===== config.mk =====
export PLATFORM = ihp-sg13g2
export DESIGN_NAME = match_stage_ctrl
export DESIGN_NICKNAME = d
export VERILOG_FILES = /design/src/rtl/match_stage_ctrl.sv
export SDC_FILE = /design/constraint.sdc
export NUM_CORES = 1
export LEC_CHECK = 0
export ABC_AREA = 1
export BUFFER_PORTS_ARGS = -buffer_cell sg13g2_buf_1
export CORE_MARGIN = 35
export CORE_UTILIZATION = 36
export DETAILED_ROUTE_END_ITERATION = 10
export GPL_TIMING_DRIVEN = 0
export PLACE_DENSITY = 0.86
export SYNTH_ARGS = -nofsm -noshare
export SYNTH_HDL_FRONTEND = slang
export SYNTH_SLANG_ARGS = --single-unit

===== constraint.sdc =====
create_clock -name i_clk -period 1.7 [get_ports i_clk]
set_input_delay 0 -clock i_clk [delete_from_list [all_inputs] [get_ports i_clk]]
set_output_delay 0 -clock i_clk [all_outputs]
set_load 0.03 [all_outputs]

===== src/rtl/match_stage_ctrl.sv =====
// Line sequencer for the match stage: dictionary flush, LINE_WORDS-beat accept, tag pipe of PIPE_DEPTH.
// Latency PIPE_DEPTH cycles accept-to-output; the whole tag pipe and intake freeze while output is stalled.
module match_stage_ctrl #(
  parameter int WIDTH      = 64,
  parameter int LINE_WORDS = 8,
  parameter int PIPE_DEPTH = 3
) (
  input  logic                          i_clk,
  input  logic                          i_reset,
  input  logic                          i_start,
  input  logic                          i_in_valid,
  input  logic [WIDTH-1:0]              i_in_data,
  output logic                          o_in_ready,
  output logic [WIDTH-1:0]              o_word,
  output logic                          o_dict_clear,
  output logic                          o_dict_wr_en,
  input  logic                          i_out_ready,
  output logic                          o_out_valid,
  output logic                          o_last,
  output logic [$clog2(LINE_WORDS):0]   o_beat_cnt,
  output logic                          o_busy,
  output logic                          o_done
);

  localparam int CW = $clog2(LINE_WORDS) + 1;
  localparam logic [CW-1:0] LAST_IDX = CW'(LINE_WORDS - 1);

  typedef enum logic [2:0] {
    S_IDLE,
    S_CLEAR,
    S_STREAM,
    S_DRAIN,
    S_DONE
  } state_t;

  state_t                state_q, state_d;
  logic [PIPE_DEPTH-1:0] vld_q, vld_d;
  logic [PIPE_DEPTH-1:0] last_q, last_d;
  logic [CW-1:0]         cnt_q, cnt_d;
  logic                  advance;
  logic                  in_ready;
  logic                  accept;

  always_comb begin
    advance  = !vld_q[PIPE_DEPTH-1] || i_out_ready;
    in_ready = (state_q == S_STREAM) && advance;
    accept   = i_in_valid && in_ready;

    state_d = state_q;
    vld_d   = vld_q;
    last_d  = last_q;
    cnt_d   = cnt_q;

    // Tag pipe shifts as a unit; a bubble enters stage 0 when nothing is accepted.
    if (advance) begin
      for (int i = PIPE_DEPTH - 1; i > 0; i--) begin
        vld_d[i]  = vld_q[i-1];
        last_d[i] = last_q[i-1];
      end
      vld_d[0]  = accept;
      last_d[0] = accept && (cnt_q == LAST_IDX);
    end

    case (state_q)
      S_IDLE: begin
        if (i_start) state_d = S_CLEAR;
      end
      S_CLEAR: begin
        cnt_d   = '0;
        state_d = S_STREAM;
      end
      S_STREAM: begin
        if (accept) begin
          cnt_d = cnt_q + 1'b1;
          if (cnt_q == LAST_IDX) state_d = S_DRAIN;
        end
      end
      S_DRAIN: begin
        if (vld_q[PIPE_DEPTH-1] && last_q[PIPE_DEPTH-1] && i_out_ready) state_d = S_DONE;
      end
      S_DONE: begin
        state_d = S_IDLE;
      end
      default: begin
        state_d = S_IDLE;
      end
    endcase
  end

  always_ff @(posedge i_clk) begin
    if (i_reset) begin
      state_q <= S_IDLE;
      vld_q   <= '0;
      last_q  <= '0;
      cnt_q   <= '0;
    end else begin
      state_q <= state_d;
      vld_q   <= vld_d;
      last_q  <= last_d;
      cnt_q   <= cnt_d;
    end
  end

  assign o_in_ready   = in_ready;
  assign o_word       = i_in_data;
  assign o_dict_clear = (state_q == S_CLEAR);
  assign o_dict_wr_en = accept;
  assign o_out_valid  = vld_q[PIPE_DEPTH-1];
  assign o_last       = last_q[PIPE_DEPTH-1];
  assign o_beat_cnt   = cnt_q;
  assign o_busy       = (state_q != S_IDLE);
  assign o_done       = (state_q == S_DONE);

endmodule


==> results of run 1 <==
worst max-delay path, cell delays in order, from the launching register on:
cell and delay (ns):
dfrbpq_1 0.20, nor2b_1 0.11, buf_4 0.10, buf_1 0.16, nor2_2 0.09, nand2_2 0.06
nand2_2 0.10, o21ai_1 0.06, nand2_1 0.06, nor2_1 0.06
power by group through the flow:
stage	Clock, mW	Combinational, mW	Sequential (mW)
final	0.103	0.402	0.479
after global routing	0.119	0.437	0.481
after CTS	0.108	0.407	0.478
after detailed placement	0	0.405	0.489
after global placement	0	0.398	0.487
after floorplan	0	0.283	0.492
path summary, 6_finish.rpt:
| check | endpoint | cells after the start |
|---|---|---|
| worst max-delay path | o_beat_cnt[2] | 9 |
| worst min-delay path | vld_q[0] | 3 |
| worst max register to register | o_beat_cnt[2] | 9 |
| worst min register to register | last_q[1] | 2 |
through the flow:
| stage | setup slack (ns) | util (%) |
|---|---|---|
| after CTS | 0.5633 | 55.07 |
| after global placement | 0.7275 | 53.61 |
| after floorplan | 0.6094 | - |
| final | 0.5846 | 55.07 |
| after detailed placement | 0.5822 | 53.94 |
| after global routing | 0.4630 | 55.07 |
cell families after synthesis:
kind of cell	count (synthesis)
flops	13
simple gates	39
buf+inv	79
compound gates	16
other cells	1
synthesized netlist by cell type, drive strengths merged:
cell type | number | area [um2]
nand3 | 6 | 54.43
inv | 14 | 76.20
nor3 | 2 | 18.14
and3 | 1 | 12.70
o21ai | 6 | 54.43
a21oi | 10 | 90.72
nand2 | 17 | 134.3
tiehi | 1 | 7.258
nor2 | 10 | 79.83
dfrbpq | 13 | 636.9
nand2b | 1 | 9.072
nor2b | 2 | 18.14
buf | 65 | 479.0
registers in the layout (all words and copies together), names as in the netlist:
name,cells
last_q,3
o_beat_cnt,4
state_q,3
vld_q,3
per-layer routing:
metal / global-route usage (%) / vias to the layer above / part of all wire [%]
Metal5: 0 / - / 0
Metal4: 0 / 0 / 0.14
Metal3: 7.426 / 4 / 37
Metal2: 14.92 / 380 / 63
Metal1: - / 584 / -
cell type report:
type                    count  area [um2]  area share [%]
plain buffers              65       479.0           20.00
clock buffers               3       27.22           1.136
clock inverters             1       5.443          0.2273
inverters                  14       76.20           3.182
multi-input cells          55       471.7           19.70
flip-flops and latches     13       636.9           26.59
tie cells                  13       94.35           3.939
repair buffers             82       604.2           25.23
timing repair:
action	4_1_cts	5_1_grt
endpoints found under the hold margin	1	0
hold buffers	1	0
setup buffers	0	0
==> run summary, run 1 <==
The run finished with clean final reports. The startpoint identified for the worst hold timing path is i_in_valid. The final HPWL from detailed placement came out at 7.465 mm.

Setup repair after global routing left no endpoint under its margin. The detailed-route DRC error count is 0. The area of the mapped netlist came out at between 0.0015 and 0.002 mm2. CTS built an H-tree with a depth of 1.

Routability-driven placement finished with a final weighted congestion of 0.5694. Counting flops and latches in the post-synthesis netlist gives 13. The first-pass iteration count of the detailed router is 4. The gate count after technology mapping is 148.

The routed layout has 968 vias. The final critical path takes up 65.61% of the cycle. At the pin with the least slew margin, the transition time is 0.1690 ns.

The number of filler instances in the final layout came out at about 290. Dividing the synthesized area by the synthesized cell count gives 11.29 um2. The max-fanout violation count was 0. Clock tree synthesis selected as its root buffer the cell buf_2.

The number of antenna violations at the first check in global routing is 0. Sequential cells account for 48.7% of the total power. The number of hold violations in the final report was 0. The clock tree skew after final layout is 0.01002 ns. In this run the register-to-register setup slack is 0.58 ns. The wire length the detailed router placed on Metal2 came out at slightly below 5 mm.

The most common library cell in the layout ignoring fill and taps is buf_1. Cell internal power was estimated by the tool at 615.0 uW. The kind of end point of the critical path is a flop. The total power is 983.3 uW.

The number of top-level pins is 144. The net count of the finished layout is roughly 320. The number of buffers inserted during clock tree synthesis came out at 3. The starting density of the core is 38.42%.

The logic gate share of total power came out at 40.8%. The chip height is 138.1 um. Summed over all layers, the global routing overflow is 0. The fraction of final layout cells sized beyond drive strength 1 is 3.659%.

The tapcell count came out at 0. The placed cell count is 241. The latest clock arrival within the worst-skew pair is 0.18 ns. The total wire length after detailed routing is 7.854 mm. The switching power total came out at 368.1 uW.

The worst setup path is launched from a flop. The critical register-to-register path startpoint is vld_q[2]. Global routing used 5.384% of the available tracks. In the layout the commonest cells are buf_1, inv_1, nand2_1, dfrbpq_1, tiehi.

The area inside the core boundary came out at roughly 0.0043 mm2. The number of sinks driven by the clock tree is 13. The leakage dissipation came out at 126.0 nW. The post-cts sizing count came out at 0. The final hold slack came out at 0.04887 ns. The synthesized-area fraction occupied by ao, oa, aoi and oai cells came out at a little under 9%. Dividing the detail-routed wire length by the instance count gives 31.93 um. For the worst setup path, the data arrival time is 1.18 ns. The via count of the first global-routing pass came out at around 1,000. The count of max-cap constraint violations is 0. The normalized max-slew margin came out at between 90% and 100%. The setup path with the least slack is of type reg2reg. The total Metal3 wirelength after detailed routing is between 2 and 3 mm. The worst-path maximum fanout is 8. The maximum clock frequency is 0.8966 GHz.

TritonCTS built the clock tree. Input and output buffers added on the ports amount to 79. The largest net degree at the start of global routing is 9. By area, the combinational part of the netlist is dominated by buffers and inverters.

After clock tree synthesis, the clock-pin slew on the worst setup and hold paths is 0.08 ns. The tightest min-delay check is of the in2reg type. The fraction of the mapped netlist area in simple logic gates came out at 19.54%. The final critical delay including setup and external delays is 1.115 ns. STA puts the critical path data required time at 1.77 ns. For the final routed database, the setup TNS stands at 0 ns. The count of synthesis-stage warnings from yosys came out at 1. The die span in x came out at 138.1 um. The final antenna-violating net count is 0. The finished layout cell area came out at 0.002395 mm2. The die covers between 0.015 and 0.02 mm2. The final number of setup-violating endpoints came out at 0. The row count is 17. Dividing total power by cell area gives a power density of ~400 mW/mm2. The wire length of the first global-routing pass came out at between 10 and 15 mm. 0 antenna diodes ended up in the layout. The clock network is responsible for roughly a tenth of the overall power.

The area added between synthesis and finish is 43.32%. The max-slew violation count came to 0. The worst setup path startpoint is vld_q[2]. Measured against the total synthesized area, the mux share comes to 0%. The xor and xnor fraction of the mapped netlist area is 0%.

The cell area reported after detailed placement is approximately 0.0023 mm2. After the first detailed-routing iteration, the DRC count stood at 80. The net switching fraction of the power is 37.44%.

After detailed routing, the number of vias per cell comes to approximately 3.9. For this run, the number of standard cells in the final layout without fillers is around 250. The share of the Yosys chip area taken by registers is between 30% and 40%. VDD sags by at most 8963 uV. The number of distinct standard cells referenced by the synthesized netlist came out at 16. The routed length on Metal4 came out at 11 um. The clock passes through at most 2 buffers.
No activity file was read; power rests on OpenSTA's default activity.
==> inputs of run 2 (changes only) <==
--- a/config.mk
+++ b/config.mk
@@ -5,13 +5,13 @@
 export SDC_FILE = /design/constraint.sdc
 export NUM_CORES = 1
 export LEC_CHECK = 0
-export ABC_AREA = 1
+export ABC_AREA = 0
 export BUFFER_PORTS_ARGS = -buffer_cell sg13g2_buf_1
 export CORE_MARGIN = 35
-export CORE_UTILIZATION = 36
+export CORE_UTILIZATION = 30
 export DETAILED_ROUTE_END_ITERATION = 10
 export GPL_TIMING_DRIVEN = 0
-export PLACE_DENSITY = 0.86
+export PLACE_DENSITY = 0.77
 export SYNTH_ARGS = -nofsm -noshare
 export SYNTH_HDL_FRONTEND = slang
 export SYNTH_SLANG_ARGS = --single-unit
==> constraint.sdc (replaced) <==
create_clock -name i_clk -period 0.9 [get_ports i_clk]
set_input_delay 0 -clock i_clk [delete_from_list [all_inputs] [get_ports i_clk]]
set_output_delay 0 -clock i_clk [all_outputs]
set_load 0.03 [all_outputs]
==> run 2 against run 1 <==
Net effect: synthesized cell count is 6.8% lower; largest cell class unchanged; final cell count is 1.2% lower; count of clock-buffer cells in the layout stayed put; worst setup slack worse by 0.54 ns; flip-flop and latch count stayed put.
==> run summary, run 2 <==
The combined flip-flop and latch cell area is 642.3 um2 (was 636.9 um2). The top-area cell type share of the netlist area came out at 38.70% (was 38.11%). The number of hold buffers added after cts was 0 (was 1). The clock tree root buffer cell was buf_4 (was buf_2). The area of the mapped netlist was 0.001646 mm2 (was 0.001671 mm2). The die span in x is 144.1 um (was 138.1 um). The final antenna-violating net count was 0 (unchanged). The final number of setup-violating endpoints is 0 (unchanged). The first-pass iteration count of the detailed router came out at 4 (unchanged). The worst vdd rail ir drop came out at 3370 uV (was 8963 uV). The final hold slack is 0.02645 ns (was 0.04887 ns). The count of buffers from port buffering came to 79 (unchanged). The clock tree skew after final layout came out at 0.004033 ns (was 0.01002 ns).

The worst-path maximum fanout was 6 (was 8). The total power came out at 1.425 mW (was 983.3 uW). The leading area contributor after synthesis is dfrbpq_1 (unchanged).

The endpoint arrival time on the critical path is 0.92 ns (was 1.18 ns). The placer congestion estimate came out at 0.5835 (was 0.5694). The number of top-level pins came to 144 (unchanged). The final HPWL from detailed placement is 7.385 mm (was 7.465 mm). The share of synthesized area occupied by flip-flops and latches was 38.70% (was 38.11%). The critical path buffer and inverter count came out at 2 (unchanged).

The count of H-tree levels built during CTS came to 1 (unchanged). The number of synthesized register bits came out at 13 (unchanged). The count of synthesis-stage warnings from yosys came out at 1 (unchanged). The number of DRC violations after detailed-routing iteration 0 came to 53 (was 80). The max-fanout violation count was 0 (unchanged). The maximum clock frequency is 1.166 GHz (was 0.8966 GHz). The full die area is 0.02075 mm2 (was 0.01908 mm2).

The max-slew violation count is 0 (unchanged). The area added between synthesis and finish came out at 48.62% (was 43.32%). The most instantiated flip-flop cell in the synthesis netlist is dfrbpq_1 (unchanged). The number of antenna violations at the first check in global routing was 0 (unchanged).

The count of max-cap constraint violations is 0 (unchanged). The number of sinks driven by the clock tree came to 13 (unchanged). The clock-pin slew on the worst setup and hold paths came out at 0.05 ns (was 0.08 ns). The largest net degree at the start of global routing was 9 (unchanged). The average size of a mapped cell was 11.93 um2 (was 11.29 um2).

The power density of the placed cells is 582.7 mW/mm2 (was 410.5 mW/mm2). Outcome: finished clean (unchanged). Dominant cells by area after synthesis: dfrbpq_1, buf_1, a21oi_1 (was dfrbpq_1, buf_1, nand2_1). The number of buffers inserted during clock tree synthesis is 3 (unchanged). The most frequently used cell type in the post-synthesis netlist is buf_1 (unchanged). The average vias per placed instance came to 4.004 (was 3.935). The clock tree from TritonCTS is done (unchanged).

The measured slew at the worst slew-check pin came out at 0.2184 ns (was 0.1690 ns). The number of cells in the finished layout apart from fillers is 243 (was 246). The slowest stage cell on the critical path is dfrbpq_2 (was dfrbpq_1). The worst hold-check path type is in2reg (unchanged).

The top cell family by delay on the critical path was flip-flops (was simple AND/OR/NAND/NOR gates). The number of buffers on the longest clock path came out at 2 (unchanged). Leading cell types in the layout, fill and taps excluded: buf_1, tiehi, a21oi_1, dfrbpq_1, nand2_1 (was buf_1, inv_1, nand2_1, dfrbpq_1, tiehi).

The starting density of the core was 32.72% (was 38.42%). The startpoint class of the critical path is a flop (unchanged). The chip height is 144.1 um (was 138.1 um).

The multi-input gate area in the final layout came out at 500.8 um2 (was 471.7 um2). The detailed-route DRC error count is 0 (unchanged). The start-to-end type of the worst setup path is reg2reg (unchanged). The fraction of the core area covered by cells at the end of the flow is 48.63% (was 55.07%). The normalized max-slew margin came to 91.29% (was 93.26%).

Series of cell instances along the critical path: nor2_2 > nand4_1 > buf_4 > buf_2 > a22oi_1 > o21ai_1 (was nor2b_1 > buf_4 > buf_1 > nor2_2 > nand2_2 > nand2_2 > o21ai_1 > nand2_1 > nor2_1). The number of distinct standard cells referenced by the synthesized netlist is 21 (was 16). The row count was 18 (was 17). The data required time of the critical path was 0.96 ns (was 1.77 ns). The fraction of final layout cells sized beyond drive strength 1 is 5.350% (was 3.659%). The tapcell count was 0 (unchanged). The leakage dissipation came out at 169.7 nW (was 126.0 nW). The gate count after technology mapping is 138 (was 148). The latest clock arrival within the worst-skew pair is 0.17 ns (was 0.18 ns). The biggest cell delay along the critical path came out at 0.21 ns (was 0.20 ns).

The routed length per placed instance came to 32.53 um (was 31.93 um). The number of hold violations in the final report is 0 (unchanged). The most common library cell in the layout ignoring fill and taps was buf_1 (unchanged). The placed cell count came to 230 (was 241). The wire length of the first global-routing pass came out at 10.14 mm (was 10.24 mm). The total inserted antenna cells is 0 (unchanged). The flip-flop count of the largest register after layout came out at 4 (unchanged). The overall routing resource usage came to 4.826% (was 5.384%). Commonest cells in the synthesized netlist: buf_1, dfrbpq_1, a21oi_1 (was buf_1, inv_1, nand2_1). The layout net count came out at 313 (was 316). The kind of end point of the critical path is a flop (unchanged). The area inside the core boundary is 0.005030 mm2 (was 0.004349 mm2). The final sum of negative setup slack came to 0 ns (unchanged). The share of the clock period used by the worst path after layout is 95.30% (was 65.61%).

The total wire length after detailed routing came out at 7.904 mm (was 7.854 mm). The final critical delay including setup and external delays is 0.8577 ns (was 1.115 ns). The via count of the routed design is 973 (was 968). The via count of the first global-routing pass came out at 1,012 (was 1,047). The global route total overflow is 0 (unchanged). The number of filler instances in the final layout came out at 323 (was 292).
==> run 2: changes by cell type in the layout (fill, tap and decap cells not counted), sizes merged, moves of 4 or more <==
| cell | previous run | this run |
|---|---|---|
| and2 | 0 | 4 |
| buf | 149 | 158 |
| inv | 15 | 5 |
| nand2 | 17 | 9 |
| nor2 | 10 | 4 |
| o21ai | 6 | 1 |
==> run 2: timing repair <==
item	4_1_cts	5_1_grt
gates resized for setup	4	1
setup endpoints to repair	7	5
setup buffers	3	6
hold endpoints to repair	0	0
pin swaps	1	2
==> run 2: report_power, final <==
part,internal (mW),switching (mW),total (mW)
combinational,0.118,0.255,0.373
clock,0.126,0.121,0.248
sequential,0.795,0.00955,0.804
==> run 2: final timing paths <==
path                   end  depth (start not counted)  slack (ns)        from
min reg2reg       vld_q[2]                          2        0.29    vld_q[1]
min             state_q[1]                          2        0.03     i_reset
max reg2reg  o_beat_cnt[3]                          6        0.04  state_q[2]
max          o_beat_cnt[3]                          6        0.04  state_q[2]
==> run 2: final cells by class <==
| type | instances | area share, % |
|---|---|---|
| Multi-Input combinational cell | 54 | 20.47 |
| Buffer | 66 | 19.88 |
| Inverter | 4 | 0.9644 |
| Clock buffer | 3 | 1.780 |
| Tie cell | 13 | 3.858 |
| Sequential cell | 13 | 26.26 |
| Clock inverter | 1 | 0.2226 |
| Timing Repair Buffer | 89 | 26.56 |
==> run 2: metal layers <==
metal	global-route usage, %	vias up	wire (um)
Metal1	-	592	-
Metal2	12.46	376	4624
Metal3	7.375	5	3263
Metal4	0	0	16
Metal5	0	-	0
==> run 2: stage by stage <==
stage	cell area, um2	worst slack, ns
final	2446	0.04231
after global routing	2446	-0.0009588
after CTS	2397	0.007417
after detailed placement	2315	-0.02806
after global placement	2308	-0.008089
after floorplan	1735	0.03515
==> run 2: cell families (layout without fill, tap and decap cells) <==
kind of cell | count (synthesis) | count (layout) | share of synthesized area [%]
DFF | 13 | 13 | 38.70
other | 1 | 13 | 0.4410
AOI/OAI and AO/OA | 16 | 16 | 9.145
and+or+nand+nor | 38 | 38 | 20.73
buffers and inverters | 70 | 163 | 30.98
